--- src/rtl/lsu_ctrl_if.sv ---
// Load/store unit bundle: pipeline request, memory port and response channel.
// Latency: none (wiring only).
// Backpressure: req_valid/req_ready on the request side, resp_valid/resp_ready on the response side.
//
// Modports: slave = the LSU itself, master = the pipeline/memory environment around it.
interface lsu_ctrl_if #(
    parameter int DATA_WIDTH = 32,
    parameter int ADDR_WIDTH = 32
);
    localparam int NB = DATA_WIDTH / 8;

    logic                  req_valid;
    logic                  req_ready;
    logic                  req_we;
    logic [1:0]            req_size;
    logic                  req_signed;
    logic [ADDR_WIDTH-1:0] req_addr;
    logic [DATA_WIDTH-1:0] req_wdata;
    logic [DATA_WIDTH-1:0] fw_data;
    logic                  fw_sel;

    logic                  mem_req;
    logic                  mem_we;
    logic [ADDR_WIDTH-1:0] mem_addr;
    logic [DATA_WIDTH-1:0] mem_wdata;
    logic [NB-1:0]         mem_byte_slct;
    logic [DATA_WIDTH-1:0] mem_rdata;
    logic                  mem_ack;

    logic                  resp_valid;
    logic                  resp_ready;
    logic [DATA_WIDTH-1:0] resp_data;
    logic                  resp_err;
    logic [1:0]            resp_err_code;

    modport slave (
        input  req_valid, req_we, req_size, req_signed, req_addr, req_wdata, fw_data, fw_sel,
        output req_ready,
        output mem_req, mem_we, mem_addr, mem_wdata, mem_byte_slct,
        input  mem_rdata, mem_ack,
        output resp_valid, resp_data, resp_err, resp_err_code,
        input  resp_ready
    );

    modport master (
        output req_valid, req_we, req_size, req_signed, req_addr, req_wdata, fw_data, fw_sel,
        input  req_ready,
        input  mem_req, mem_we, mem_addr, mem_wdata, mem_byte_slct,
        output mem_rdata, mem_ack,
        input  resp_valid, resp_data, resp_err, resp_err_code,
        output resp_ready
    );
endinterface

--- src/rtl/lsu_ctrl.sv ---
// Single-outstanding load/store controller with big-endian lane steering, alignment and timeout checks.
// Latency: accept N -> mem_req N+1 -> resp_valid N+2 at best; alignment/size errors respond at N+1.
// Backpressure: req_ready only in IDLE; the response is held stable until resp_valid&resp_ready.
//
// Ports: clk, rst (sync, active-low), bus (lsu_ctrl_if.slave: request, memory, response), busy.
module lsu_ctrl #(
    parameter int DATA_WIDTH = 32,
    parameter int ADDR_WIDTH = 32,
    parameter int TIMEOUT    = 16
) (
    input  logic        clk,
    input  logic        rst,
    lsu_ctrl_if.slave   bus,
    output logic        busy
);
    localparam int NB  = DATA_WIDTH / 8;
    localparam int OFS = $clog2(NB);

    typedef enum logic [1:0] {IDLE, ACCESS, RESP} state_t;

    state_t                state_q, state_d;
    logic                  we_q, we_d;
    logic [1:0]            size_q, size_d;
    logic                  signed_q, signed_d;
    logic [ADDR_WIDTH-1:0] addr_q, addr_d;
    logic [DATA_WIDTH-1:0] wdata_q, wdata_d;
    logic [7:0]            wait_q, wait_d;
    logic [DATA_WIDTH-1:0] rdata_q, rdata_d;
    logic [1:0]            code_q, code_d;

    // Access size in bytes: 1, 2, 4, 8.
    function automatic logic [3:0] size_bytes(input logic [1:0] s);
        return 4'd1 << s;
    endfunction

    // Repeat the low access-size bytes of src across every lane.
    function automatic logic [DATA_WIDTH-1:0] replicate(input logic [DATA_WIDTH-1:0] src,
                                                        input logic [1:0] s);
        logic [DATA_WIDTH-1:0] r;
        int                    u;
        r = '0;
        for (int i = 0; i < NB; i++) begin
            u = i & ((1 << s) - 1);
            r[8*i +: 8] = src[8*u +: 8];
        end
        return r;
    endfunction

    logic [3:0]            sb_in;
    logic                  illegal_in, misalign_in;
    logic [OFS-1:0]        k;
    logic [7:0]            load_shl, load_shr;
    logic [DATA_WIDTH-1:0] shifted, load_val;
    logic [NB-1:0]         slct_full;

    always_comb begin
        sb_in       = size_bytes(bus.req_size);
        illegal_in  = (bus.req_size == 2'b11) && (DATA_WIDTH == 32);
        misalign_in = (bus.req_addr[2:0] & 3'(sb_in - 4'd1)) != 3'd0;

        // Lane k sits at the MSB end; move it to the top, then shift the
        // access down so it ends up right-justified.
        k        = addr_q[OFS-1:0];
        load_shl = 8'({k, 3'b000});
        load_shr = 8'(DATA_WIDTH) - (8'(size_bytes(size_q)) << 3);
        shifted  = bus.mem_rdata << load_shl;
        if (signed_q) load_val = $signed(shifted) >>> load_shr;
        else          load_val = shifted >> load_shr;

        slct_full = ~({NB{1'b1}} >> size_bytes(size_q));
    end

    always_comb begin
        state_d  = state_q;
        we_d     = we_q;
        size_d   = size_q;
        signed_d = signed_q;
        addr_d   = addr_q;
        wdata_d  = wdata_q;
        wait_d   = wait_q;
        rdata_d  = rdata_q;
        code_d   = code_q;
        case (state_q)
            IDLE: begin
                if (bus.req_valid) begin
                    we_d     = bus.req_we;
                    size_d   = bus.req_size;
                    signed_d = bus.req_signed;
                    addr_d   = bus.req_addr;
                    wdata_d  = replicate(bus.fw_sel ? bus.fw_data : bus.req_wdata, bus.req_size);
                    rdata_d  = '0;
                    wait_d   = 8'd0;
                    if (illegal_in) begin
                        code_d  = 2'b11;
                        state_d = RESP;
                    end else if (misalign_in) begin
                        code_d  = 2'b01;
                        state_d = RESP;
                    end else begin
                        code_d  = 2'b00;
                        state_d = ACCESS;
                    end
                end
            end
            ACCESS: begin
                // Ack is checked first so it wins over a coincident timeout.
                if (bus.mem_ack) begin
                    rdata_d = we_q ? '0 : load_val;
                    code_d  = 2'b00;
                    state_d = RESP;
                end else if (wait_q == 8'(TIMEOUT - 1)) begin
                    rdata_d = '0;
                    code_d  = 2'b10;
                    state_d = RESP;
                end else begin
                    wait_d = wait_q + 8'd1;
                end
            end
            RESP: begin
                if (bus.resp_ready) state_d = IDLE;
            end
            default: state_d = IDLE;
        endcase
    end

    always_ff @(posedge clk) begin
        if (!rst) begin
            state_q  <= IDLE;
            we_q     <= 1'b0;
            size_q   <= 2'b00;
            signed_q <= 1'b0;
            addr_q   <= '0;
            wdata_q  <= '0;
            wait_q   <= 8'd0;
            rdata_q  <= '0;
            code_q   <= 2'b00;
        end else begin
            state_q  <= state_d;
            we_q     <= we_d;
            size_q   <= size_d;
            signed_q <= signed_d;
            addr_q   <= addr_d;
            wdata_q  <= wdata_d;
            wait_q   <= wait_d;
            rdata_q  <= rdata_d;
            code_q   <= code_d;
        end
    end

    assign bus.req_ready     = (state_q == IDLE);
    assign bus.mem_req       = (state_q == ACCESS);
    assign bus.mem_we        = bus.mem_req & we_q;
    assign bus.mem_addr      = {addr_q[ADDR_WIDTH-1:OFS], {OFS{1'b0}}};
    assign bus.mem_wdata     = wdata_q;
    // Strobes only while requesting; the latched size alone would light lanes at reset.
    assign bus.mem_byte_slct = bus.mem_req ? (slct_full >> k) : '0;
    assign bus.resp_valid    = (state_q == RESP);
    assign bus.resp_data     = rdata_q;
    assign bus.resp_err      = (code_q != 2'b00);
    assign bus.resp_err_code = code_q;
    assign busy              = (state_q != IDLE);
endmodule

--- src/flat_wrapper.sv ---
// flat-port wrapper written by rule: the top's interface ports become plain ports
module lsu_ctrl_flat 
#(
    parameter int DATA_WIDTH = 32,
    parameter int ADDR_WIDTH = 32,
    parameter int TIMEOUT    = 16
)
  (clk, rst, busy, bus_req_valid, bus_req_we, bus_req_size, bus_req_signed, bus_req_addr, bus_req_wdata, bus_fw_data, bus_fw_sel, bus_req_ready, bus_mem_req, bus_mem_we, bus_mem_addr, bus_mem_wdata, bus_mem_byte_slct, bus_mem_rdata, bus_mem_ack, bus_resp_valid, bus_resp_data, bus_resp_err, bus_resp_err_code, bus_resp_ready);
  lsu_ctrl_if #(.DATA_WIDTH(DATA_WIDTH), .ADDR_WIDTH(ADDR_WIDTH)) bus_i ();
  input  logic clk;
  input  logic rst;
  output logic busy;
  input wire logic [$bits(bus_i.req_valid)-1:0] bus_req_valid;
  input wire logic [$bits(bus_i.req_we)-1:0] bus_req_we;
  input wire logic [$bits(bus_i.req_size)-1:0] bus_req_size;
  input wire logic [$bits(bus_i.req_signed)-1:0] bus_req_signed;
  input wire logic [$bits(bus_i.req_addr)-1:0] bus_req_addr;
  input wire logic [$bits(bus_i.req_wdata)-1:0] bus_req_wdata;
  input wire logic [$bits(bus_i.fw_data)-1:0] bus_fw_data;
  input wire logic [$bits(bus_i.fw_sel)-1:0] bus_fw_sel;
  output wire logic [$bits(bus_i.req_ready)-1:0] bus_req_ready;
  output wire logic [$bits(bus_i.mem_req)-1:0] bus_mem_req;
  output wire logic [$bits(bus_i.mem_we)-1:0] bus_mem_we;
  output wire logic [$bits(bus_i.mem_addr)-1:0] bus_mem_addr;
  output wire logic [$bits(bus_i.mem_wdata)-1:0] bus_mem_wdata;
  output wire logic [$bits(bus_i.mem_byte_slct)-1:0] bus_mem_byte_slct;
  input wire logic [$bits(bus_i.mem_rdata)-1:0] bus_mem_rdata;
  input wire logic [$bits(bus_i.mem_ack)-1:0] bus_mem_ack;
  output wire logic [$bits(bus_i.resp_valid)-1:0] bus_resp_valid;
  output wire logic [$bits(bus_i.resp_data)-1:0] bus_resp_data;
  output wire logic [$bits(bus_i.resp_err)-1:0] bus_resp_err;
  output wire logic [$bits(bus_i.resp_err_code)-1:0] bus_resp_err_code;
  input wire logic [$bits(bus_i.resp_ready)-1:0] bus_resp_ready;
  assign bus_i.req_valid = bus_req_valid;
  assign bus_i.req_we = bus_req_we;
  assign bus_i.req_size = bus_req_size;
  assign bus_i.req_signed = bus_req_signed;
  assign bus_i.req_addr = bus_req_addr;
  assign bus_i.req_wdata = bus_req_wdata;
  assign bus_i.fw_data = bus_fw_data;
  assign bus_i.fw_sel = bus_fw_sel;
  assign bus_req_ready = bus_i.req_ready;
  assign bus_mem_req = bus_i.mem_req;
  assign bus_mem_we = bus_i.mem_we;
  assign bus_mem_addr = bus_i.mem_addr;
  assign bus_mem_wdata = bus_i.mem_wdata;
  assign bus_mem_byte_slct = bus_i.mem_byte_slct;
  assign bus_i.mem_rdata = bus_mem_rdata;
  assign bus_i.mem_ack = bus_mem_ack;
  assign bus_resp_valid = bus_i.resp_valid;
  assign bus_resp_data = bus_i.resp_data;
  assign bus_resp_err = bus_i.resp_err;
  assign bus_resp_err_code = bus_i.resp_err_code;
  assign bus_i.resp_ready = bus_resp_ready;
  lsu_ctrl #(.DATA_WIDTH(DATA_WIDTH), .ADDR_WIDTH(ADDR_WIDTH), .TIMEOUT(TIMEOUT)) u_core (.clk(clk), .rst(rst), .bus(bus_i), .busy(busy));
endmodule
--- config.mk ---
export PLATFORM = asap7
export DESIGN_NAME = lsu_ctrl_flat
export DESIGN_NICKNAME = d
export VERILOG_FILES = /design/src/rtl/lsu_ctrl_if.sv /design/src/rtl/lsu_ctrl.sv /design/src/flat_wrapper.sv
export SDC_FILE = /design/constraint.sdc
export NUM_CORES = 1
export LEC_CHECK = 0
export BUFFER_PORTS_ARGS = -buffer_cell BUFx2_ASAP7_75t_R
export CORE_ASPECT_RATIO = 1.4
export CORE_MARGIN = 1
export CORE_UTILIZATION = 40
export CORNER = BC
export DETAILED_ROUTE_END_ITERATION = 8
export PLACE_DENSITY = 0.71
export SETUP_SLACK_MARGIN = 40.0
export SLEW_MARGIN = 25
export SYNTH_ARGS = -nofsm -noshare
export SYNTH_HDL_FRONTEND = slang
export SYNTH_SLANG_ARGS = --single-unit
export TNS_END_PERCENT = 5
--- constraint.sdc ---
# times in ps, capacitances in fF
create_clock -name clk -period 270 [get_ports clk]
set_input_delay 54 -clock clk [delete_from_list [all_inputs] [get_ports clk]]
set_output_delay 54 -clock clk [all_outputs]
set_load 3 [all_outputs]
==> metrics.md, run 1 <==
| Metric | Value |
|---|---|
| Status | complete, no violations |
| Num ports | 246 |
| Hold Crit Class | input pin to flip-flop |
| Critical Path Source Type | flip-flop |
| Worst r2r src | u_core.addr_q[1]$_SDFFE_PN0P_ |
| Sum Neg Setup Slack | 0 ps |
| Final-report hold violation count | 0 |
| RSZ-0062 raised after global routing | true |
| Critical path depth | 4 |
| Arrival time at the worst endpoint | roughly 190 ps |
| Global-route usage over all layers | 0.0987 |
| Clock sink count | approximately 110 |
| Hold endpoint | u_core.signed_q$_SDFFE_PN0P_ |
| Slew Limit Headroom | 0.753 |
| Post-Syn Area | 97.2 sq um |
| R2r endpoint | u_core.bus.resp_data[13]$_SDFFE_PN0P_ |
| Critical Path RT | approximately 220 ps |
| Worst Tran Pin Value | 79.2 ps |
| Pint | ~1.2 mW |
| Most used DFF post-synth | DFFHQNx1 |
| Worst-path clk slew | approximately 24 ps |
| M3 WL | between 1000 and 1500 microns |
| Hold Path Depth | 2 |
| Clock Latency Late Sink | between 50 and 60 ps |
| Total of max-cap violations | 0 |
| Core Region | 241 sq um |
| Final Max Tran Viols | 0 |
| R2R setup slack | approximately 46 ps |
| WHS | 20.6 ps |
| Detail Placement HPWL | between 1500 and 2000 microns |
| Leakage power | roughly 75 nW |
| Netlist cell types | 37 |
| Row count | a little under 70 |
| Clock power share | 0.243 |
| Pwr dens | around 14000 mW/mm^2 |
| Cell family with most CP delay | buffers and inverters |
| N_diodes | 0 |
| Number of vias per cell | just under 7 |
| CTS tree | done |
| Final #Nets | roughly 1200 |
| Yosys reg bits | 112 |
| DIE AREA | a little over 300 sq um |
| Worst R2R Path Depth | 8 |
| Total vias in the final route | between 8000 and 9000 |
| CP bufs+invs | 3 |
| Remaining DRCs | 0 |
| Combinational share of power | 0.342 |
| Die height | approximately 20 microns |
| WL per Instance | 2.16 microns |
| DR pass1 iterations | 4 |
| Slowest CP cell | DFFHQNx2 |
| CP Capture Type | primary output |
| Post-synth ARST share | 0 |
| Register area share after synthesis | 0.336 |
| GP Congestion | 0.578 |
| Largest net degree at the start of global routing | 45 |
| CTS H-tree depth | 3 |
| Final worst-path cycle share | 0.895 |
| Die width | ~15 microns |
| Root Driver | BUFx4 |
| Switching share of power | 0.318 |
| Initial DRC Count | 202 |
| WS Path Type | flip-flop to primary output |
| Vias in the first global route | between 7000 and 8000 |
| Crit path max fanout | 33 |
| Fraction of layout cells with a size suffix above 1 | 0.467 |
| Hold Crit Start | bus_req_signed |
| Antenna viol nets, final | 0 |
| Hold_buf cts | 0 |
| Final Skew | 3.62 ps |
| DRT M2 WL | ~820 microns |
| Final min period | between 200 and 250 ps |
| Crit path cell chain | BUFx6f, NAND2x2, BUFx6f, BUFx3 |
| Total global routing overflow | 0 |
| Max VDD drop | 3.23 mV |
| Synth Instances | approximately 840 |
| Num CTS Buffers | 9 |
| Slowest stage delay, CP | 53 ps |
| Seq pwr share | 0.414 |
| Port bufs | about 240 |
| Filler cells | 1320 |
| CTS Buffer Depth | 2 |
| Final Setup Violations | 0 |
| Switch Pwr | 0.541 mW |
| Synth-to-layout area growth | 21.2% |
| Initial core utilization | 0.403 |
| Synthesis Warnings | 1 |
| CP dominant cell by count | BUFx6f |
| Fmax | roughly 4100 MHz |
| Post-Syn Area per Cell | roughly 0.12 sq um |
| First-pass GRT wire length | around 3900 microns |
| Total wire length | roughly 2500 microns |
| M4 routed WL | 301 microns |
-- worst reg2reg max path: cells and delay by family, from the launching register on --
kind	cells	stage delay, ps
compound gates	4	86
simple gates	2	52
flops	1	46
buf+inv	2	37
-- cell usage after synthesis, drive strengths merged (18+ instances only) --
cell type / count / area, sq um
AND2: 56 / 4.96
AND3: 18 / 1.59
AO21: 59 / 5.16
AO32: 29 / 3.38
AOI21: 25 / 2.92
BUF: 94 / 7.09
DFFHQN: 112 / 32.7
INV: 130 / 5.74
NAND2: 59 / 5.45
NOR2: 22 / 1.92
OA21: 25 / 2.55
OA211: 77 / 8.98
OAI21: 23 / 2.68
OR3: 54 / 4.74
-- layer usage --
layer,vias to the layer above,share of wire,global-route usage
M1,3221,-,-
M3,598,0.49,0.206
M5,0,0.071,0.0416
M7,-,0,0
M6,0,0,0
M2,4209,0.32,0.193
M4,159,0.12,0.0411
-- logic make-up after synthesis --
kind of cell    Yosys count  synth area share
other cells               1          0.000450
flops                   112             0.336
xor+xnor                  3           0.00525
buf+inv                 224             0.132
simple gates            230             0.212
compound gates          271             0.315
-- cell type report --
cell class              count  area, sq um  area share
inverters                 130         5.76      0.0489
tie cells                   2       0.0875    0.000743
clock inverters             2        0.175     0.00149
flip-flops and latches    112         32.7       0.278
well taps                 136         3.97      0.0337
multi-input cells         504         51.7       0.439
repair buffers            276         21.4       0.182
clock buffers              14         2.01      0.0171
-- how the worst max path moves through the flow --
stage                                              start                       endpoint  slack, ps
after detailed placement  u_core.state_q[1]$_SDFFE_PN0P_  u_core.wait_q[2]$_SDFFE_PN0P_         38
after global placement    u_core.state_q[1]$_SDFFE_PN0P_  u_core.wait_q[2]$_SDFFE_PN0P_         40
final                     u_core.state_q[1]$_SDFFE_PN0P_                           busy         28
after floorplan            u_core.addr_q[0]$_SDFFE_PN0P_           bus_mem_byte_slct[1]         52
after CTS                  u_core.addr_q[1]$_SDFFE_PN0P_           bus_mem_byte_slct[1]         27
after global routing       u_core.addr_q[1]$_SDFFE_PN0P_           bus_mem_byte_slct[1]         21
-- through the flow --
| stage | cell area, sq um | utilization | worst slack, ps | power, mW | instances |
|---|---|---|---|---|---|
| after floorplan | 97.2 | - | 51.7 | 1.18 | 842 |
| after global placement | 114 | 0.474 | 39.5 | 1.30 | 1150 |
| after detailed placement | 114 | 0.474 | 37.5 | 1.30 | 1150 |
| after CTS | 118 | 0.488 | 27.2 | 1.70 | 1176 |
| after global routing | 118 | 0.489 | 21.0 | 1.75 | 1176 |
| final | 118 | 0.489 | 28.4 | 1.70 | 1176 |
-- flip-flops by register name, indices dropped and copies added (netlist names) --
name and flops:
u_core.addr_q 32, u_core.bus.mem_wdata 32, u_core.bus.resp_data 32, u_core.wait_q 8, u_core.bus.resp_err_code 2, u_core.size_q 2, u_core.state_q 2, u_core.signed_q 1
u_core.we_q 1
-- power groups by stage --
stage          logic [mW]  registers (mW)  clock network (mW)
2_1_floorplan       0.455           0.723                   0
3_3_place_gp        0.564           0.731                   0
3_5_place_dp        0.566           0.731                   0
4_1_cts             0.582           0.704               0.419
5_1_grt             0.607           0.707               0.434
6_report            0.582           0.704               0.414
-- repair_timing --
action                                  in CTS  in global routing
setup buffers                                9                  0
pin swaps                                    2                  0
endpoints found under the setup margin       9                 11
gates cloned                                 1                  0
resized for setup                           12                  5
-- cells in the final DEF (no fill, tap or decap), types with 22 or more instances in the layout --
| cell | instances |
|---|---|
| BUFx2 | 242 |
| INVx1 | 127 |
| DFFHQNx1 | 108 |
| OA211x2 | 77 |
| AO21x1 | 59 |
| AND2x2 | 55 |
| NAND2x1 | 54 |
| OR3x1 | 53 |
| AO32x1 | 29 |
| OA21x2 | 25 |
| AOI21x1 | 25 |
| OAI21x1 | 23 |
| NOR2x1 | 22 |
| BUFx3 | 22 |
Note: power is estimated with default switching activity, not from simulation.
==> run 2: changes to the inputs <==
- BUFFER_PORTS_ARGS: -buffer_cell BUFx2_ASAP7_75t_R -> -buffer_cell BUFx4_ASAP7_75t_R
- TNS_END_PERCENT: 5 -> not set
- clock period: 270 -> 315 ps (I/O delays scaled with it)
==> metrics.md, run 2 (synthesis gave the netlist of run 1 again) <==
| Metric | Value |
|---|---|
| Final min period | 264 ps |
| R2r endpoint | u_core.addr_q[17]$_SDFFE_PN0P_ (was u_core.bus.resp_data[13]$_SDFFE_PN0P_) |
| Final worst-path cycle share | 0.838 |
| Switching share of power | 0.301 (was 0.318) |
| Hold endpoint | u_core.bus.mem_wdata[8]$_SDFFE_PN0P_ (was u_core.signed_q$_SDFFE_PN0P_) |
| Final Setup Violations | 0 (unchanged) |
| Worst-path clk slew | 23 ps (was 24 ps) |
| WL per Instance | 2.18 microns (was 2.16 microns) |
| Largest net degree at the start of global routing | 59 (was 45) |
| CTS tree | done (unchanged) |
| Hold Crit Class | flip-flop to flip-flop (was input pin to flip-flop) |
| Slew Limit Headroom | 0.649 (was 0.753) |
| Hold Path Depth | 1 (was 2) |
| CP Capture Type | primary output (unchanged) |
| Root Driver | BUFx4 (unchanged) |
| Critical Path RT | 252 ps (was 216 ps) |
| Initial core utilization | 0.403 (unchanged) |
| Vias in the first global route | 7601 (was 7607) |
| Placed Instance Area | 120 sq um (was 114 sq um) |
| Fmax | approximately 3800 MHz |
| Combinational share of power | 0.355 (was 0.342) |
| WS Path Type | flip-flop to primary output (unchanged) |
| Pwr dens | 12100 mW/mm^2 (was 14400 mW/mm^2) |
| Die height | 20.4 microns (unchanged) |
| Total wire length | 2540 microns (was 2550 microns) |
| CTS Buffer Depth | 2 (unchanged) |
| Final Max Tran Viols | 0 (unchanged) |
| Grt M4 use | 0.0459 (was 0.0411) |
| Hold Crit Start | u_core.bus.mem_wdata[8]$_SDFFE_PN0P_ (was bus_req_signed) |
| Fraction of layout cells with a size suffix above 1 | 0.462 (was 0.467) |
| Worst R2R Path Depth | 5 (was 8) |
| Total global routing overflow | 0 (unchanged) |
| Die width | 15.2 microns (unchanged) |
| Max VDD drop | 4.36 mV (was 3.23 mV) |
| Worst Tran Pin Value | 112 ps (was 79.2 ps) |
| Leakage power | 81.2 nW (was 74.8 nW) |
| Final-report hold violation count | 0 (unchanged) |
| Arrival time at the worst endpoint | 201 ps (was 188 ps) |
| N_diodes | 0 (unchanged) |
| GRT busiest layer | M3 (unchanged) |
| Num CTS Buffers | 9 (unchanged) |
| Critical Path Source Type | flip-flop (unchanged) |
| Pint | 1.05 mW (was 1.16 mW) |
| RSZ-0062 raised after global routing | false (was true) |
| Clock sink count | 112 (unchanged) |
| R2R setup slack | 78 ps (was 46 ps) |
| Seq pwr share | 0.405 (was 0.414) |
| M2 usage | 0.193 (about the same) |
| Finished Cell Area | 124 sq um (was 118 sq um) |
| DIE AREA | 310 sq um (unchanged) |
| Sum Neg Setup Slack | 0 ps (unchanged) |
| GR Util M3 | 0.200 (was 0.206) |
| Initial DRC Count | 173 (was 202) |
| Detail Placement HPWL | 1950 microns (was 2000 microns) |
| Crit path max fanout | 22 (was 33) |
| Status | complete, no violations (unchanged) |
| DR pass1 iterations | 4 (unchanged) |
| Final #Nets | 1163 (was 1173) |
| Row count | 68 (unchanged) |
| Total vias in the final route | 7895 (was 8187) |
| Most frequent cells in the layout | BUFx4, INVx1, DFFHQNx1, OA211x2, AO21x1 (was BUFx2, INVx1, DFFHQNx1, OA211x2, AO21x1) |
| Synth-to-layout area growth | 27.1% (was 21.2%) |
| CTS H-tree depth | 3 (unchanged) |
| Total of max-cap violations | 0 (unchanged) |
| GP Congestion | 0.572 (was 0.578) |
| First-pass GRT wire length | 3880 microns (about the same) |
| Switch Pwr | 0.451 mW (was 0.541 mW) |
| Num ports | 246 (unchanged) |
| Number of vias per cell | 6.78 (was 6.96) |
| Commonest non-fill, non-tap cell in the layout | BUFx4 (was BUFx2) |
| Global-route usage over all layers | 0.0984 (was 0.0987) |
| Clock power share | 0.240 (was 0.243) |
| Port bufs | 243 (unchanged) |
| Core Region | 241 sq um (unchanged) |
| Fin util | 0.513 (was 0.489) |
| Antenna viol nets, final | 0 (unchanged) |
| Remaining DRCs | 0 (unchanged) |
| Worst r2r src | u_core.state_q[0]$_SDFFE_PN0P_ (was u_core.addr_q[1]$_SDFFE_PN0P_) |
| Final Skew | 3.38 ps (was 3.62 ps) |
| Clock Latency Late Sink | 51 ps (was 52 ps) |
==> run 2: cell types whose count changed in the layout (fill, tap and decap cells not counted), sizes merged <==
cell  change
BUF      -10
INV       -2
==> run 2: what timing repair did <==
action	4_1_cts	5_1_grt
setup endpoints to repair	4	3
cloned	0	1
resized for setup	4	3
setup buffers	5	5
hold buffers	0	0
pin swaps	0	2
==> run 2: how the worst max path moves through the flow <==
stage | startpoint | depth (start not counted) | to | slack, ps
2_1_floorplan | u_core.addr_q[0]$_SDFFE_PN0P_ | 6 | bus_mem_byte_slct[1] | 88
5_1_grt | u_core.size_q[1]$_SDFFE_PN0P_ | 4 | bus_mem_byte_slct[1] | 43
4_1_cts | u_core.addr_q[1]$_SDFFE_PN0P_ | 5 | bus_mem_byte_slct[1] | 43
6_report | u_core.addr_q[1]$_SDFFE_PN0P_ | 5 | bus_mem_byte_slct[1] | 51
3_3_place_gp | u_core.state_q[1]$_SDFFE_PN0P_ | 7 | u_core.wait_q[2]$_SDFFE_PN0P_ | 75
3_5_place_dp | u_core.state_q[1]$_SDFFE_PN0P_ | 7 | u_core.wait_q[2]$_SDFFE_PN0P_ | 72
==> run 2: cell type report <==
cell class,instances,area [sq um]
fillers,1282,117
multi-input cells,504,51.7
flip-flops and latches,112,32.7
repair buffers,266,27.1
inverters,130,5.74
well taps,136,3.97
clock buffers,14,2.22
tie cells,2,0.0875
==> run 2: metal layers <==
metal  routed length, microns  up-vias
M7                          0        -
M6                          0        0
M5                        178        0
M4                        282      142
M3                       1230      465
M2                        843     4088
M1                          -     3200
==> run 2: through the flow <==
step	setup WS, ps	power (mW)	std cells	hold WS [ps]
floorplan	87.7	1.01	842	34.1
detailed placement	72.0	1.15	1139	35.0
CTS	43.1	1.50	1158	33.4
global route	42.6	1.54	1164	32.5
global placement	75.5	1.15	1139	35.0
finish	50.9	1.50	1164	35.6
==> run 2: critical path, cell delays in order (launching register included) <==
cell and delay (ps):
DFFHQNx1 46, BUFx10 24, OA211x2 32, INVx1 6, OA211x2 19, BUFx4 19
==> run 2: power groups by stage <==
stage / clock, mW / combinational [mW] / sequential (mW)
2_1_floorplan: 0 / 0.390 / 0.620
3_3_place_gp: 0 / 0.521 / 0.629
3_5_place_dp: 0 / 0.522 / 0.629
4_1_cts: 0.364 / 0.527 / 0.607
5_1_grt: 0.380 / 0.553 / 0.609
6_report: 0.360 / 0.532 / 0.607
==> run 3: changes to the inputs <==
- PLACE_DENSITY: 0.71 -> 0.73
- clock period: 315 -> 240 ps (I/O delays scaled with it)
==> metrics.md, run 3 (synthesis gave the netlist of run 1 again) <==
| Metric | Value |
|---|---|
| Row count | 68 (unchanged) |
| Fraction of layout cells with a size suffix above 1 | 0.502 (was 0.462) |
| Num CTS Buffers | 9 (unchanged) |
| Antenna viol nets, final | 0 (unchanged) |
| Critical path depth | 5 (unchanged) |
| DR pass1 iterations | 4 (unchanged) |
| Initial DRC Count | 231 (was 173) |
| WS Path Type | flip-flop to primary output (unchanged) |
| Finished Cell Area | 132 sq um (was 124 sq um) |
| CTS H-tree depth | 3 (unchanged) |
| Final #Nets | 1223 (was 1163) |
| Initial core utilization | 0.403 (unchanged) |
| Total of max-cap violations | 0 (unchanged) |
| WHS | 20.8 ps (was 35.6 ps) |
| Final Setup Violations | 0 (unchanged) |
| Final min period | 238 ps |
| Vias in the first global route | 7898 (was 7601) |
| Fin util | 0.548 (was 0.513) |
| Total Power | 1.97 mW (was 1.50 mW) |
| Total wire length | 2680 microns (was 2540 microns) |
| CTS Buffer Depth | 2 (unchanged) |
| M4 routed WL | 323 microns (was 282 microns) |
| R2R setup slack | 11 ps (was 78 ps) |
| Worst R2R Path Depth | 11 (was 5) |
| First-pass GRT wire length | 4020 microns (was 3880 microns) |
| DIE AREA | 310 sq um (unchanged) |
| Remaining DRCs | 0 (unchanged) |
| Root Driver | BUFx4 (unchanged) |
| M3 WL | 1320 microns (was 1230 microns) |
| Leakage power | 92.1 nW (was 81.2 nW) |
| Status | complete, no violations (unchanged) |
| N_diodes | 0 (unchanged) |
| Fmax | between 4000 and 5000 MHz |
| Synth-to-layout area growth | 35.7% (was 27.1%) |
| Switching share of power | 0.314 (was 0.301) |
| Crit path max fanout | 5 (was 22) |
| Die width | 15.2 microns (unchanged) |
| Hold_buf cts | 0 (unchanged) |
| Global-route usage over all layers | 0.103 (was 0.0984) |
| Clock power share | 0.191 (was 0.240) |
| Num ports | 246 (unchanged) |
| Final-report hold violation count | 0 (unchanged) |
| Worst-path clk slew | 23 ps (about the same) |
| Placed Instance Area | 122 sq um (was 120 sq um) |
| Slowest CP cell | DFFHQNx2 (was DFFHQNx1) |
| Max VDD drop | 3.87 mV (was 4.36 mV) |
| Critical Path RT | 192 ps (was 252 ps) |
| Final Skew | 3.49 ps (was 3.38 ps) |
| Final Max Tran Viols | 0 (unchanged) |
| Pint | 1.35 mW (was 1.05 mW) |
| Worst r2r src | u_core.addr_q[1]$_SDFFE_PN0P_ (was u_core.state_q[0]$_SDFFE_PN0P_) |
| Seq pwr share | 0.401 (was 0.405) |
| Combinational share of power | 0.408 (was 0.355) |
| Worst Tran Pin Value | 88.3 ps (was 112 ps) |
| CTS tree | done (unchanged) |
| Critical Path End | bus_mem_byte_slct[1] (unchanged) |
| Switch Pwr | 0.619 mW (was 0.451 mW) |
| Port bufs | 243 (unchanged) |
| Sum Neg Setup Slack | 0 ps (unchanged) |
| WL per Instance | 2.19 microns (was 2.18 microns) |
| R2r endpoint | u_core.bus.resp_data[4]$_SDFFE_PN0P_ (was u_core.addr_q[17]$_SDFFE_PN0P_) |
| GP Congestion | 0.587 (was 0.572) |
| Core Region | 241 sq um (unchanged) |
| Slowest stage delay, CP | 55 ps (was 46 ps) |
| Commonest non-fill, non-tap cell in the layout | BUFx4 (unchanged) |
| Hold Crit Class | input pin to flip-flop (was flip-flop to flip-flop) |
| Detail Placement HPWL | 2050 microns (was 1950 microns) |
| Clock sink count | 112 (unchanged) |
| Crit path cell chain | BUFx6f, OA211x2, INVx1, OA211x2, BUFx6f (was BUFx10, OA211x2, INVx1, OA211x2, BUFx4) |
| Most frequent cells in the layout | BUFx4, INVx1, DFFHQNx1, OA211x2, AO21x1 (unchanged) |
| CP Capture Type | primary output (unchanged) |
| Total global routing overflow | 0 (unchanged) |
| Arrival time at the worst endpoint | 190 ps (was 201 ps) |
| Number of vias per cell | 6.77 (was 6.78) |
| Slew Limit Headroom | 0.724 (was 0.649) |
| Critical path launch point | u_core.addr_q[1]$_SDFFE_PN0P_ (unchanged) |
| Pwr dens | 15000 mW/mm^2 (was 12100 mW/mm^2) |
| DRT M2 WL | 854 microns (was 843 microns) |
| CP bufs+invs | 3 (unchanged) |
| Clock Latency Late Sink | 51 ps (about the same) |
| Final worst-path cycle share | 0.993 |
| Total vias in the final route | 8292 (was 7895) |
| Cell family with most CP delay | flip-flops (was compound AO/OA/AOI/OAI gates) |
| Largest net degree at the start of global routing | 45 (was 59) |
| Critical Path Source Type | flip-flop (unchanged) |
| RSZ-0062 raised after global routing | true (was false) |
| Die height | 20.4 microns (unchanged) |
[run 3: repair_timing]
item | 4_1_cts | 5_1_grt
gates cloned | 3 | 0
setup buffers | 41 | 12
endpoints found under the setup margin | 48 | 85
resized for setup | 88 | 17
pin swaps | 41 | 26
[run 3: how the worst min path moves through the flow]
stage / from / end / slack [ps] / cells past startpoint
after floorplan: u_core.bus.mem_wdata[10]$_SDFFE_PN0P_ / u_core.bus.mem_wdata[10]$_SDFFE_PN0P_ / 34 / 1
after global placement: u_core.bus.mem_wdata[13]$_SDFFE_PN0P_ / u_core.bus.mem_wdata[13]$_SDFFE_PN0P_ / 35 / 1
after detailed placement: u_core.bus.mem_wdata[12]$_SDFFE_PN0P_ / u_core.bus.mem_wdata[12]$_SDFFE_PN0P_ / 35 / 1
after CTS: bus_req_signed / u_core.signed_q$_SDFFE_PN0P_ / 19 / 2
after global routing: bus_req_we / u_core.we_q$_SDFFE_PN0P_ / 17 / 2
final: bus_req_we / u_core.we_q$_SDFFE_PN0P_ / 21 / 2
[run 3: metrics by stage]
stage,cells,setup slack (ps)
2_1_floorplan,842,38.3
3_3_place_gp,1154,16.7
3_5_place_dp,1154,15.0
4_1_cts,1213,-0.736
5_1_grt,1225,-6.56
6_report,1225,1.72
[run 3: power groups by stage]
stage | combinational, mW | clock, mW | sequential, mW
CTS | 0.785 | 0.384 | 0.792
global route | 0.832 | 0.400 | 0.795
global placement | 0.700 | 0 | 0.822
finish | 0.804 | 0.377 | 0.792
detailed placement | 0.700 | 0 | 0.822
floorplan | 0.514 | 0 | 0.814
[run 3: final cells by class]
cell class,count,area [sq um]
clock inverters,2,0.146
multi-input cells,506,53.0
clock buffers,13,1.46
well taps,136,3.97
fillers,1251,109
repair buffers,324,34.7
inverters,130,5.86
tie cells,2,0.0875
flip-flops and latches,112,32.7
[run 3: worst register-to-register path, stage by stage (launching register included)]
cell and delay [ps]:
DFFHQNx2 55, BUFx6f 20, BUFx6f 13, BUFx6f 12, BUFx12f 13, BUFx6f 16, AND2x4 13, AO21x1 17
AO22x1 19, AO22x1 19, OA21x2 17, AO21x1 15
[run 3: metal layers]
metal  global-route usage  vias up  part of all wire
M1                      -     3323                 -
M2                  0.198     4235              0.32
M3                  0.213      587              0.49
M4                 0.0483      147              0.12
M5                 0.0445        0             0.069
M6                      0        0                 0
M7                      0        -                 0
